--- src/rtl/transaction_engine_pkg.sv ---
// Shared coin-transfer definitions: FSM state codes, balance addresses, default keys
// and the key-to-route decoder used by the transaction engine.
package transaction_engine_pkg;

  localparam logic [3:0] S_IDLE    = 4'd0;
  localparam logic [3:0] S_RD_SRC  = 4'd1;
  localparam logic [3:0] S_LAT_SRC = 4'd2;
  localparam logic [3:0] S_RD_DST  = 4'd3;
  localparam logic [3:0] S_LAT_DST = 4'd4;
  localparam logic [3:0] S_CHECK   = 4'd5;
  localparam logic [3:0] S_WR_SRC  = 4'd6;
  localparam logic [3:0] S_WR_DST  = 4'd7;
  localparam logic [3:0] S_ANIM    = 4'd8;
  localparam logic [3:0] S_DONE    = 4'd9;

  localparam logic P1_ADDR = 1'b0;
  localparam logic P2_ADDR = 1'b1;

  localparam logic [7:0] KEY_P1_DEFAULT = 8'h5A;
  localparam logic [7:0] KEY_P2_DEFAULT = 8'hA5;

  typedef struct packed {
    logic valid;
    logic src;
    logic dst;
  } route_t;

  // Unknown keys still get a well-defined route so the read phase is identical.
  function automatic route_t decode_key(input logic [7:0] key,
                                        input logic [7:0] key_p1,
                                        input logic [7:0] key_p2);
    route_t r;
    r.valid = 1'b1;
    r.src   = P1_ADDR;
    r.dst   = P2_ADDR;
    if (key == key_p1) begin
      r.src = P1_ADDR;
      r.dst = P2_ADDR;
    end else if (key == key_p2) begin
      r.src = P2_ADDR;
      r.dst = P1_ADDR;
    end else begin
      r.valid = 1'b0;
    end
    return r;
  endfunction

endpackage

--- src/rtl/transaction_engine_if.sv ---
// Controller handshake plus balance-memory port of the transaction engine.
interface transaction_engine_if;

  logic       start_transaction;
  logic [7:0] amount;
  logic [7:0] key;
  logic       mem_addr;
  logic [7:0] mem_wdata;
  logic       mem_wren;
  logic [7:0] mem_rdata;
  logic       finished_transaction;
  logic       tx_ok;
  logic       tx_rejected;
  logic       anim_active;

  modport master (
    output start_transaction, amount, key, mem_rdata,
    input  mem_addr, mem_wdata, mem_wren, finished_transaction,
           tx_ok, tx_rejected, anim_active
  );

  modport slave (
    input  start_transaction, amount, key, mem_rdata,
    output mem_addr, mem_wdata, mem_wren, finished_transaction,
           tx_ok, tx_rejected, anim_active
  );

endinterface

--- src/rtl/transaction_engine_anim_timer.sv ---
// Animation-phase down-counter: load sets CYCLES-1, done flags the terminal count.
module anim_timer #(
  parameter int unsigned CYCLES = 50_000_000
) (
  input  logic clock,
  input  logic resetn,
  input  logic load,
  input  logic enable,
  output logic done
);

  localparam int unsigned W = $clog2(CYCLES + 1);
  localparam logic [W-1:0] LOAD_VAL = W'(CYCLES - 1);

  logic [W-1:0] count_q;
  logic [W-1:0] count_d;

  always_comb begin
    count_d = count_q;
    if (load) begin
      count_d = LOAD_VAL;
    end else if (enable && (count_q != '0)) begin
      count_d = count_q - 1'b1;
    end
  end

  always_ff @(posedge clock) begin
    if (!resetn) begin
      count_q <= '0;
    end else begin
      count_q <= count_d;
    end
  end

  assign done = (count_q == '0);

endmodule

--- src/rtl/transaction_engine.sv ---
// Coin transfer between two player balances: read both, validate, write back, animate.
//
// state   | meaning
// IDLE    | wait for start_transaction, latch amount/key
// RD_SRC  | present source address
// LAT_SRC | capture source balance
// RD_DST  | present destination address
// LAT_DST | capture destination balance
// CHECK   | accept or reject, update tx_ok/tx_rejected
// WR_SRC  | write debited source balance
// WR_DST  | write credited destination balance
// ANIM    | animation phase, ANIM_CYCLES long
// DONE    | finished_transaction until start_transaction drops
module transaction_engine
  import transaction_engine_pkg::*;
#(
  parameter int unsigned ANIM_CYCLES = 50_000_000,
  parameter logic [7:0]  KEY_P1      = KEY_P1_DEFAULT,
  parameter logic [7:0]  KEY_P2      = KEY_P2_DEFAULT
) (
  input logic                 clock,
  input logic                 resetn,
  transaction_engine_if.slave bus
);

  logic [3:0] state_q, state_d;
  logic [7:0] amount_q, amount_d;
  logic       valid_q, valid_d;
  logic       src_q, src_d;
  logic       dst_q, dst_d;
  logic [7:0] src_bal_q, src_bal_d;
  logic [7:0] dst_bal_q, dst_bal_d;
  logic       tx_ok_q, tx_ok_d;
  logic       tx_rej_q, tx_rej_d;

  route_t     route;
  logic [8:0] dst_sum;
  logic       reject;
  logic       timer_load;
  logic       timer_done;

  assign route   = decode_key(bus.key, KEY_P1, KEY_P2);
  assign dst_sum = {1'b0, dst_bal_q} + {1'b0, amount_q};
  assign reject  = !valid_q || (amount_q > src_bal_q) || (dst_sum > 9'd255);

  always_comb begin
    state_d    = state_q;
    amount_d   = amount_q;
    valid_d    = valid_q;
    src_d      = src_q;
    dst_d      = dst_q;
    src_bal_d  = src_bal_q;
    dst_bal_d  = dst_bal_q;
    tx_ok_d    = tx_ok_q;
    tx_rej_d   = tx_rej_q;
    timer_load = 1'b0;
    case (state_q)
      S_IDLE: begin
        if (bus.start_transaction) begin
          amount_d = bus.amount;
          valid_d  = route.valid;
          src_d    = route.src;
          dst_d    = route.dst;
          state_d  = S_RD_SRC;
        end
      end
      S_RD_SRC:  state_d = S_LAT_SRC;
      S_LAT_SRC: begin
        src_bal_d = bus.mem_rdata;
        state_d   = S_RD_DST;
      end
      S_RD_DST:  state_d = S_LAT_DST;
      S_LAT_DST: begin
        dst_bal_d = bus.mem_rdata;
        state_d   = S_CHECK;
      end
      S_CHECK: begin
        tx_ok_d  = !reject;
        tx_rej_d = reject;
        if (reject) begin
          timer_load = 1'b1;
          state_d    = S_ANIM;
        end else begin
          state_d = S_WR_SRC;
        end
      end
      S_WR_SRC:  state_d = S_WR_DST;
      S_WR_DST: begin
        timer_load = 1'b1;
        state_d    = S_ANIM;
      end
      S_ANIM: begin
        if (timer_done) state_d = S_DONE;
      end
      S_DONE: begin
        if (!bus.start_transaction) state_d = S_IDLE;
      end
      default: state_d = S_IDLE;
    endcase
  end

  always_ff @(posedge clock) begin
    if (!resetn) begin
      state_q   <= S_IDLE;
      amount_q  <= '0;
      valid_q   <= 1'b0;
      src_q     <= 1'b0;
      dst_q     <= 1'b0;
      src_bal_q <= '0;
      dst_bal_q <= '0;
      tx_ok_q   <= 1'b0;
      tx_rej_q  <= 1'b0;
    end else begin
      state_q   <= state_d;
      amount_q  <= amount_d;
      valid_q   <= valid_d;
      src_q     <= src_d;
      dst_q     <= dst_d;
      src_bal_q <= src_bal_d;
      dst_bal_q <= dst_bal_d;
      tx_ok_q   <= tx_ok_d;
      tx_rej_q  <= tx_rej_d;
    end
  end

  anim_timer #(.CYCLES(ANIM_CYCLES)) u_anim_timer (
    .clock  (clock),
    .resetn (resetn),
    .load   (timer_load),
    .enable (state_q == S_ANIM),
    .done   (timer_done)
  );

  // Address/data are zero whenever no access is in flight.
  always_comb begin
    bus.mem_addr  = 1'b0;
    bus.mem_wdata = 8'd0;
    bus.mem_wren  = 1'b0;
    case (state_q)
      S_RD_SRC: bus.mem_addr = src_q;
      S_RD_DST: bus.mem_addr = dst_q;
      S_WR_SRC: begin
        bus.mem_addr  = src_q;
        bus.mem_wdata = src_bal_q - amount_q;
        bus.mem_wren  = 1'b1;
      end
      S_WR_DST: begin
        bus.mem_addr  = dst_q;
        bus.mem_wdata = dst_sum[7:0];
        bus.mem_wren  = 1'b1;
      end
      default: ;
    endcase
  end

  assign bus.finished_transaction = (state_q == S_DONE);
  assign bus.anim_active          = (state_q == S_ANIM);
  assign bus.tx_ok                = tx_ok_q;
  assign bus.tx_rejected          = tx_rej_q;

endmodule

--- src/flat_wrapper.sv ---
// flat-port wrapper written by rule: the top's interface ports become plain ports
module transaction_engine_flat import transaction_engine_pkg::*;
#(
  parameter int unsigned ANIM_CYCLES = 50_000_000,
  parameter logic [7:0]  KEY_P1      = KEY_P1_DEFAULT,
  parameter logic [7:0]  KEY_P2      = KEY_P2_DEFAULT
)
  (clock, resetn, bus_start_transaction, bus_amount, bus_key, bus_mem_rdata, bus_mem_addr, bus_mem_wdata, bus_mem_wren, bus_finished_transaction, bus_tx_ok, bus_tx_rejected, bus_anim_active);
  transaction_engine_if bus_i ();
  input logic clock;
  input logic resetn;
  input wire logic [$bits(bus_i.start_transaction)-1:0] bus_start_transaction;
  input wire logic [$bits(bus_i.amount)-1:0] bus_amount;
  input wire logic [$bits(bus_i.key)-1:0] bus_key;
  input wire logic [$bits(bus_i.mem_rdata)-1:0] bus_mem_rdata;
  output wire logic [$bits(bus_i.mem_addr)-1:0] bus_mem_addr;
  output wire logic [$bits(bus_i.mem_wdata)-1:0] bus_mem_wdata;
  output wire logic [$bits(bus_i.mem_wren)-1:0] bus_mem_wren;
  output wire logic [$bits(bus_i.finished_transaction)-1:0] bus_finished_transaction;
  output wire logic [$bits(bus_i.tx_ok)-1:0] bus_tx_ok;
  output wire logic [$bits(bus_i.tx_rejected)-1:0] bus_tx_rejected;
  output wire logic [$bits(bus_i.anim_active)-1:0] bus_anim_active;
  assign bus_i.start_transaction = bus_start_transaction;
  assign bus_i.amount = bus_amount;
  assign bus_i.key = bus_key;
  assign bus_i.mem_rdata = bus_mem_rdata;
  assign bus_mem_addr = bus_i.mem_addr;
  assign bus_mem_wdata = bus_i.mem_wdata;
  assign bus_mem_wren = bus_i.mem_wren;
  assign bus_finished_transaction = bus_i.finished_transaction;
  assign bus_tx_ok = bus_i.tx_ok;
  assign bus_tx_rejected = bus_i.tx_rejected;
  assign bus_anim_active = bus_i.anim_active;
  transaction_engine #(.ANIM_CYCLES(ANIM_CYCLES), .KEY_P1(KEY_P1), .KEY_P2(KEY_P2)) u_core (.clock(clock), .resetn(resetn), .bus(bus_i));
endmodule
--- config.mk ---
export PLATFORM = asap7
export DESIGN_NAME = transaction_engine_flat
export DESIGN_NICKNAME = d
export VERILOG_FILES = /design/src/rtl/transaction_engine_pkg.sv /design/src/rtl/transaction_engine_if.sv /design/src/rtl/transaction_engine_anim_timer.sv /design/src/rtl/transaction_engine.sv /design/src/flat_wrapper.sv
export SDC_FILE = /design/constraint.sdc
export NUM_CORES = 1
export LEC_CHECK = 0
export BUFFER_PORTS_ARGS = -buffer_cell BUFx4_ASAP7_75t_R
export CAP_MARGIN = 20
export CORE_MARGIN = 1
export CORE_UTILIZATION = 45
export CORNER = BC
export DETAILED_ROUTE_END_ITERATION = 8
export HOLD_SLACK_MARGIN = 2.0
export PLACE_DENSITY_LB_ADDON = 0.12
export SYNTH_ARGS = -nofsm -noshare
export SYNTH_HDL_FRONTEND = slang
export SYNTH_SLANG_ARGS = --single-unit
--- constraint.sdc ---
# times in ps, capacitances in fF
create_clock -name clock -period 570 [get_ports clock]
set_input_delay 57 -clock clock [delete_from_list [all_inputs] [get_ports clock]]
set_output_delay 57 -clock clock [all_outputs]
set_load 5 [all_outputs]
==> results of run 1 <==
cell usage in the layout, fill, tap and decap left out, types with 2 or more instances in the layout:
| master | synthesis | layout |
|---|---|---|
| OR5x1 | 2 | 2 |
| OR2x2 | 11 | 11 |
| BUFx2 | 30 | 2 |
| AO22x1 | 2 | 2 |
| AOI21x1 | 2 | 2 |
| AO21x1 | 32 | 32 |
| INVx2 | 2 | 2 |
| OA22x2 | 2 | 2 |
| AND4x1 | 7 | 7 |
| AOI221x1 | 5 | 5 |
| BUFx12 | 0 | 3 |
| OR4x1 | 10 | 10 |
| XNOR2x2 | 33 | 33 |
| XOR2x2 | 6 | 6 |
| AOI211x1 | 3 | 3 |
| NAND3x1 | 10 | 10 |
| NOR2x1 | 15 | 15 |
| AOI22x1 | 3 | 3 |
| AND2x2 | 20 | 20 |
| OR3x1 | 21 | 21 |
| INVx1 | 39 | 39 |
| AND3x1 | 17 | 17 |
| OA21x2 | 27 | 27 |
| FAx1 | 2 | 2 |
| OA31x2 | 2 | 2 |
| AO221x1 | 5 | 5 |
| BUFx4 | 0 | 49 |
| AND5x1 | 7 | 7 |
| NAND2x1 | 25 | 25 |
| OA211x2 | 47 | 47 |
| OAI21x1 | 7 | 7 |
| MAJx2 | 6 | 6 |
| DFFHQNx1 | 59 | 59 |
| AO32x1 | 8 | 8 |
| OAI22x1 | 3 | 3 |
power by group:
group / switching (uW) / leakage (uW) / total (uW) / internal (uW)
Sequential: 23.4 / 0.00967 / 200 / 176
Combinational: 85.2 / 0.0350 / 190 / 105
Clock: 57.1 / 0.00154 / 138 / 81.4
stage by stage:
step           worst slack, ps  instance area (um^2)
3_3_place_gp               269                  65.0
3_5_place_dp               268                  65.0
6_report                   218                  66.9
5_1_grt                    208                  66.9
4_1_cts                    216                  66.9
2_1_floorplan              286                  61.3
flip-flops by register name, indices dropped and copies added, names as in the netlist:
register / cells
u_core.dst_bal_q: 8
u_core.amount_q: 8
u_core.bus.tx_rejected: 1
u_core.src_bal_q: 8
u_core.dst_q: 1
u_core.valid_q: 1
u_core.u_anim_timer.count_q: 26
u_core.src_q: 1
u_core.bus.tx_ok: 1
u_core.state_q: 4
layer usage:
layer  track usage (%)  vias to the layer above  part of all wire, %
M1                   -                     1767                    -
M2                22.0                     2565                   46
M3                14.8                      201                   44
M4                2.20                       29                  7.3
M5                2.75                        0                  2.2
M6                   0                        0                    0
M7                   0                        -                    0
Yosys cell counts, types with 11 or more instances:
cell type   n
BUFx2      30
OR2x2      11
NAND2x1    25
AO21x1     32
DFFHQNx1   59
AND2x2     20
XNOR2x2    33
NOR2x1     15
OA211x2    47
OA21x2     27
INVx1      39
AND3x1     17
OR3x1      21
worst min-delay path by stage:
| stage | to | slack (ps) | depth (start not counted) |
|---|---|---|---|
| after CTS | u_core.amount_q[4] | 34 | 2 |
| after global placement | u_core.dst_q | 41 | 1 |
| final | u_core.amount_q[3] | 35 | 2 |
| after global routing | u_core.amount_q[3] | 32 | 2 |
| after floorplan | u_core.dst_q | 38 | 1 |
| after detailed placement | u_core.dst_q | 40 | 1 |
logic make-up after synthesis:
group                      Yosys count
buffers and inverters               77
and+or+nand+nor                    147
xor gates and xnor gates            39
adders and majority gates            8
DFF                                 59
AOI/OAI and AO/OA                  151
final cells by class:
class	instances	area, um^2	share of cell area (%)
multi-input combinational	345	39.5	59.0
sequential	59	17.2	25.7
timing repair buffer	40	4.08	6.10
tap	84	2.45	3.66
clock buffer	15	1.88	2.81
inverter	41	1.82	2.72
worst reg2reg max path, delay by kind of cell, from the launching register on:
family	cells	stage delay, ps
buf+inv	1	16
fa+ha+maj	1	21
simple gates	2	56
compound gates	5	155
flops	1	44
==> flow_metrics.env, run 1 <==
export IMPL_post_cts_setup_buffers=0
export IMPL_maxCapViolations=0
export IMPL_crit_cells=9
export IMPL_cp_slowest_cell="DFFHQNx1"
export IMPL_cts_root_buf="BUFx4"
export IMPL_min_path_type="in -> reg"
export IMPL_die_area_um2=187
export IMPL_final_hold_violation_count=0
export IMPL_hold_buffers=0
export IMPL_worst_pin_slew_ps=129
export IMPL_cp_cell_sequence="INVx1 > FAx1 > MAJx2 > MAJx2 > MAJx2 > MAJx2 > XNOR2x2 > AO32x1 > BUFx4"
export IMPL_rr_endpoint="u_core.u_anim_timer.count_q[10]"
export IMPL_fillers=694
export IMPL_die_width_um=13.7
export IMPL_relSlewSlack_pct=59.7
export IMPL_cp_num_buf_inv=2
export IMPL_cp_required_ps=513
export IMPL_nets=525
export IMPL_start_util_pct=46.5
export IMPL_synth_area_um2=61.3
export IMPL_cts_buffers=9
export IMPL_hpwl_um=874
export IMPL_synth_seq_area_share_pct=28.1
export IMPL_wl_m2_um=579
export IMPL_finalSetupTns_ps=0
export IMPL_cp_max_fo=5
export IMPL_drcViolationCount=0
export IMPL_fmax_mhz=2840
export IMPL_rows=42
export IMPL_synthXorXnorAreaFrac_pct=10.2
export IMPL_cpLargestDelayFamily="adder cells"
export IMPL_antenna_cells=0
export IMPL_slew_violations=0
export IMPL_io_pins=41
export IMPL_leakage_uw=0.0462
export IMPL_cp_startpoint="u_core.amount_q[1]"
export IMPL_r2r_slack_ps=272
export IMPL_m4_length_um=91
export IMPL_track_usage_pct=8.48
export IMPL_io_buffers=40
export IMPL_status="completed"
export IMPL_regToRegStartpoint="u_core.amount_q[0]"
export IMPL_worstPathArrival_ps=295
export IMPL_clk_latency_ps=46
export IMPL_dp_cells=569
export IMPL_finalNonFillerCells=584
export IMPL_vias_per_cell=7.81
export IMPL_grt_ovfl_total=0
export IMPL_synth_top_cell_area_share_pct=28.1
export IMPL_synth_fp_nets=510
export IMPL_htreeDepth=3
export IMPL_routed_wl_mm=1.25
export IMPL_hold_start="bus_amount[3]"
export IMPL_yosys_area_share_simple_pct=23.2
export IMPL_synth_distinct_cells=40
export IMPL_core_um2=132
export IMPL_synthTopCellsByArea="DFFHQNx1 28%, OA211x2 9.0%, XNOR2x2 8.6%"
export IMPL_whs_ps=35.4
export IMPL_synth_seq_cells=59
export IMPL_wire_per_inst_um=2.14
export IMPL_gp_congestion=0.526
export IMPL_drtIter0Drc=118
export IMPL_synth_adder_area_share_pct=1.95
export IMPL_yosys_area_top_type="DFFHQNx1"
export IMPL_synth_compound_area_share_pct=29.1
export IMPL_drive_gt1_share_pct=43.0
export IMPL_fin_skew_ps=2.57
export IMPL_synth_ff_type="DFFHQNx1"
export IMPL_yosysWarnings=1
export IMPL_power_density_mw_per_mm2=7900
export IMPL_start_kind="flop"
export IMPL_cts_sinks=59
export IMPL_m3_length_um=551
export IMPL_ir_drop_v=0.00244
export IMPL_grt_pass1_wl_mm=2.00
export IMPL_postSynthAreaPerCell_um2=0.127
export IMPL_post_cts_resized=0
export IMPL_cts_tree="done"
export IMPL_worst_setup_path_end_kind="output pin"
export IMPL_slowest_delay_ps=41
export IMPL_critPathKind="reg -> out"
export IMPL_period_minus_slack_ps=352
export IMPL_clk_pin_slew_worst_paths_ps=15
export IMPL_postSynthCellCount=481
export IMPL_crit_top_cell="MAJx2"
export IMPL_synth_comb_area_leader="compound AO/OA/AOI/OAI gates"
export IMPL_first_pass_iters=4
export IMPL_clockBufferDepth=2
export IMPL_die_h_um=13.7
export IMPL_ys_async_sr_fraction_pct=0
export IMPL_syn2layout_area_growth_pct=9.21
export IMPL_post_route_util_pct=50.8
export IMPL_ff2ff_path_depth=9
export IMPL_first_global_vias=4100
export IMPL_finalCritPeriodShare_pct=61.7
export IMPL_antenna_left=0
export IMPL_rsz0062_at_grt="false"
export IMPL_finalPower_uw=529
export IMPL_grt_max_degree=58
export IMPL_crit_end="bus_mem_wdata[6]"
export IMPL_finalSetupViolations=0
export IMPL_via_count=4562
Note: power is estimated with default switching activity, not from simulation.
==> run 2, diff against run 1 <==
==> constraint.sdc (replaced) <==
# times in ps, capacitances in fF
create_clock -name clock -period 300 [get_ports clock]
set_input_delay 30 -clock clock [delete_from_list [all_inputs] [get_ports clock]]
set_output_delay 30 -clock clock [all_outputs]
set_load 5 [all_outputs]
==> flow_metrics.env, run 2 (synthesis gave the netlist of run 1 again) <==
export IMPL_clkPwrFrac_pct=29.8
export IMPL_layout_common_cells="57 x DFFHQNx1, 47 x OA211x2, 47 x BUFx4, 37 x INVx1, 33 x XNOR2x2"
export IMPL_drcViolationCount=0
export IMPL_vias_per_cell=7.83
export IMPL_io_pins=41
export IMPL_cpLargestDelayFamily="adder cells"
export IMPL_routed_wl_mm=1.31
export IMPL_cp_required_ps=270
export IMPL_track_usage_pct=8.97
export IMPL_final_common_cell="DFFHQNx1"
export IMPL_slowest_delay_ps=45
export IMPL_min_path_type="in -> reg"
export IMPL_period_minus_slack_ps=302
export IMPL_final_hold_violation_count=0
export IMPL_finalSetupViolations=1
export IMPL_cp_cell_sequence="NOR2x1 > FAx1 > MAJx2 > MAJx2 > MAJx2 > MAJx2 > XNOR2x2 > AO32x1 > BUFx6f"
export IMPL_cts_root_buf="BUFx4"
export IMPL_leakage_uw=0.0498
export IMPL_rsz0062_at_grt="true"
export IMPL_maxCapViolations=0
export IMPL_crit_top_cell="MAJx2"
export IMPL_die_width_um=13.7
export IMPL_start_util_pct=46.5
export IMPL_start_kind="flop"
export IMPL_clockBufferDepth=2
export IMPL_first_pass_iters=3
export IMPL_fillers=703
export IMPL_fin_skew_ps=3.26
export IMPL_power_switching_uw=335
export IMPL_critPathKind="reg -> out"
export IMPL_syn2layout_area_growth_pct=13.3
export IMPL_cp_slowest_cell="DFFHQNx1"
export IMPL_combPwrFrac_pct=36.1
export IMPL_worstPathArrival_ps=272
export IMPL_worst_setup_path_end_kind="output pin"
export IMPL_cts_sinks=59
export IMPL_via_count=4742
export IMPL_hold_buffers=0
export IMPL_grt_ovfl_total=0
export IMPL_ir_drop_v=0.00400
export IMPL_power_density_mw_per_mm2=15500
export IMPL_cts_tree="done"
export IMPL_wire_per_inst_um=2.17
export IMPL_die_h_um=13.7
export IMPL_htreeDepth=3
export IMPL_post_route_util_pct=52.7
export IMPL_internal_power_uw=742
export IMPL_seq_power_share_pct=34.0
export IMPL_violations="negative setup slack"
export IMPL_antenna_cells=0
export IMPL_rows=42
export IMPL_dp_slack_ps=20.7
export IMPL_cp_num_buf_inv=1
export IMPL_finalCritPeriodShare_pct=101
export IMPL_drive_gt1_share_pct=46.2
export IMPL_first_global_vias=4294
export IMPL_core_um2=132
export IMPL_slew_violations=0
export IMPL_clk_latency_ps=47
export IMPL_antenna_left=0
export IMPL_nets=546
export IMPL_drtIter0Drc=99
export IMPL_fin_ws_ps=-1.93
export IMPL_worst_pin_slew_ps=113
export IMPL_status="finished, violations left"
export IMPL_relSlewSlack_pct=64.5
export IMPL_cp_max_fo=3
export IMPL_cts_buffers=9
export IMPL_fmax_mhz=3310
export IMPL_largest_register="u_core.u_anim_timer.count_q"
export IMPL_grt_pass1_wl_mm=2.11
export IMPL_clk_pin_slew_worst_paths_ps=17
export IMPL_largest_reg_flops=26
export IMPL_gp_congestion=0.528
export IMPL_grt_max_degree=58
export IMPL_p_sw_share_pct=31.1
export IMPL_die_area_um2=187
export IMPL_hpwl_um=928
export IMPL_io_buffers=40
[run 2: cell type report]
type | count | area, um^2 | share of cell area, %
Multi-Input combinational cell | 345 | 39.5 | 56.9
Sequential cell | 59 | 17.2 | 24.8
Timing Repair Buffer | 61 | 6.01 | 8.66
Tap cell | 84 | 2.45 | 3.53
Clock buffer | 13 | 2.14 | 3.09
Inverter | 41 | 1.85 | 2.67
Clock inverter | 3 | 0.248 | 0.357
[run 2: timing repair]
action,4_1_cts,5_1_grt
resized for setup,6,2
setup buffers,5,1
setup endpoints to repair,2,2
pin swaps,4,4
[run 2: final timing paths]
| kind | startpoint | end | slack (ps) | cells past startpoint |
|---|---|---|---|---|
| setup / recovery | u_core.amount_q[0] | bus_mem_wdata[6] | -2 | 9 |
| hold / removal | bus_amount[1] | u_core.amount_q[1] | 8 | 2 |
| setup reg to reg | u_core.amount_q[0] | u_core.u_anim_timer.count_q[9] | 25 | 10 |
| hold reg to reg | u_core.dst_q | u_core.dst_q | 41 | 1 |
[run 2: worst reg2reg max path: stages, from the launching register on]
cell      delay [ps]
DFFHQNx1          45
INVx1             16
AND2x2            20
FAx1              21
AO21x1            22
AOI221x1          17
OA222x2           33
OR2x2             35
AOI211x1          17
BUFx3             22
OA211x2           22
[run 2: metal layers]
layer	track usage (%)	routed length [um]	vias to the layer above
M7	0	0	-
M1	-	-	1810
M2	22.7	573	2621
M3	16.3	587	282
M5	2.61	28	0
M4	2.35	124	29
M6	0	0	0
[run 2: power by group through the flow]
stage               registers [uW]  clock network (uW)  logic, uW
global route                   369                 334        403
detailed placement             377                   0        384
CTS                            367                 324        389
finish                         367                 322        389
global placement               377                   0        382
floorplan                      366                   0        353
[run 2: per-stage QoR]
step                cells  power, uW  TNS (ps)  instance area [um^2]  hold WS, ps
floorplan             481        719         0                  61.3         37.1
global placement      584        759         0                  66.3         40.6
detailed placement    584        761         0                  66.3         40.3
CTS                   605       1080     -4.72                  69.3         5.85
global route          606       1110     -15.5                  69.4         4.59
finish                606       1080     -1.93                  69.4         7.56
==> run 3, diff against run 2 <==
--- a/config.mk
+++ b/config.mk
@@ -8,7 +8,7 @@
 export BUFFER_PORTS_ARGS = -buffer_cell BUFx4_ASAP7_75t_R
 export CAP_MARGIN = 20
 export CORE_MARGIN = 1
-export CORE_UTILIZATION = 45
+export CORE_UTILIZATION = 53
 export CORNER = BC
 export DETAILED_ROUTE_END_ITERATION = 8
 export HOLD_SLACK_MARGIN = 2.0
==> flow_metrics.env, run 3 (synthesis gave the netlist of run 1 again) <==
export IMPL_status="finished, violations left"
export IMPL_violations="negative setup slack"
export IMPL_final_hold_violation_count=0
export IMPL_drtIter0Drc=99
export IMPL_die_area_um2=163
export IMPL_critPathKind="reg -> out"
export IMPL_routed_wl_mm=1.28
export IMPL_cp_max_fo=4
export IMPL_hpwl_um=913
export IMPL_die_h_um=12.8
export IMPL_cp_required_ps=270
export IMPL_worst_pin_slew_ps=112
export IMPL_worstPathArrival_ps=277
export IMPL_worst_setup_path_end_kind="output pin"
export IMPL_leakage_uw=0.0486
export IMPL_r2r_slack_ps=20
export IMPL_min_delay_worst_endpoint="u_core.amount_q[1]"
export IMPL_largest_register="u_core.u_anim_timer.count_q"
export IMPL_antenna_left=0
export IMPL_fmax_mhz=3260
export IMPL_clk_latency_ps=47
export IMPL_drive_gt1_share_pct=45.8
export IMPL_hold_start="bus_amount[1]"
export IMPL_post_route_util_pct=60.5
export IMPL_rsz0062_at_grt="true"
export IMPL_core_um2=113
export IMPL_rows=39
export IMPL_nets=542
export IMPL_start_util_pct=54.4
export IMPL_track_usage_pct=9.62
export IMPL_rr_endpoint="u_core.u_anim_timer.count_q[9]"
export IMPL_wire_per_inst_um=2.14
export IMPL_final_common_cell="DFFHQNx1"
export IMPL_clockBufferDepth=2
export IMPL_grt_ovfl_total=0
export IMPL_layout_common_cells="58 x DFFHQNx1, 47 x OA211x2, 47 x BUFx4, 37 x INVx1, 33 x XNOR2x2"
export IMPL_clk_pin_slew_worst_paths_ps=16
export IMPL_finalSetupTns_ps=-6.75
export IMPL_via_count=4660
export IMPL_slew_violations=0
export IMPL_finalCritPeriodShare_pct=102
export IMPL_vias_per_cell=7.82
export IMPL_power_density_mw_per_mm2=14300
export IMPL_largest_reg_flops=26
export IMPL_fin_ws_ps=-6.75
export IMPL_maxCapViolations=0
export IMPL_drcViolationCount=0
export IMPL_relSlewSlack_pct=64.9
export IMPL_cts_sinks=59
export IMPL_syn2layout_area_growth_pct=11.3
export IMPL_cts_root_buf="BUFx4"
export IMPL_holdPathStages=2
export IMPL_first_pass_iters=4
export IMPL_start_kind="flop"
export IMPL_grt_pass1_wl_mm=2.02
export IMPL_antenna_cells=0
export IMPL_htreeDepth=3
export IMPL_gp_congestion=0.541
export IMPL_cts_buffers=9
export IMPL_min_path_type="in -> reg"
export IMPL_first_global_vias=4266
export IMPL_finalSetupViolations=1
export IMPL_period_minus_slack_ps=307
export IMPL_io_pins=41
export IMPL_regToRegStartpoint="u_core.amount_q[0]"
export IMPL_grt_max_degree=58
export IMPL_io_buffers=40
export IMPL_ir_drop_v=0.00610
export IMPL_cts_tree="done"
export IMPL_fin_skew_ps=3.13
export IMPL_ff2ff_path_depth=9
export IMPL_die_width_um=12.8
run 3: timing repair:
item | in CTS | in global routing
setup endpoints to repair | 2 | 2
setup buffers | 3 | 2
gates cloned | 0 | 0
resized for setup | 6 | 4
hold buffers | 0 | 0
pin swaps | 3 | 2
run 3: worst max-delay path by stage:
stage                                   start                        endpoint  slack (ps)  cells past startpoint
after global placement     u_core.amount_q[0]  u_core.u_anim_timer.count_q[7]          20                      9
after floorplan            u_core.amount_q[0]               u_core.state_q[1]          31                     11
after CTS                 u_core.dst_bal_q[0]                bus_mem_wdata[6]         -10                      9
after detailed placement   u_core.amount_q[0]  u_core.u_anim_timer.count_q[7]          17                      9
after global routing      u_core.dst_bal_q[0]                bus_mem_wdata[6]         -17                      9
final                     u_core.dst_bal_q[0]                bus_mem_wdata[6]          -7                      9
run 3: metal layers:
metal	part of all wire, %	routed length, um	vias to the layer above	GRT usage (%)
M1	-	-	1802	-
M2	42	540	2538	23.8
M3	45	573	286	17.5
M4	10	132	34	2.84
M5	2.4	31	0	3.19
M6	0	0	0	0
M7	0	0	-	0
run 3: final cells by class:
cell class | count | area (um^2)
clock buffer | 12 | 1.22
timing repair buffer | 57 | 5.83
inverter | 41 | 1.85
tap | 78 | 2.27
sequential | 59 | 17.2
multi-input combinational | 345 | 39.5
fill | 615 | 44.4
clock inverter | 4 | 0.292
run 3: power by group:
group,switching (uW),leakage [uW],internal [uW]
clock,117,0.00110,98.2
sequential,33.3,0.00971,335
combinational,177,0.0377,212
run 3: stage by stage:
step                      hold WS [ps]  power, uW  setup WS, ps  cells  area (um^2)
final                             7.66        974         -6.75    596         68.2
after global routing              4.50       1000         -17.3    596         68.2
after detailed placement          40.9        758          16.6    575         65.9
after global placement            41.3        755          19.6    575         65.9
after floorplan                   37.1        719          30.7    481         61.3
after CTS                         6.09        972         -10.4    594         67.8
run 3: critical path: stages, from the launching register on:
cell and delay (ps):
DFFHQNx1 49, NOR2x1 14, FAx1 22, MAJx2 24, MAJx2 20, MAJx2 18, MAJx2 18, XNOR2x2 24
AO32x1 24, BUFx6f 16
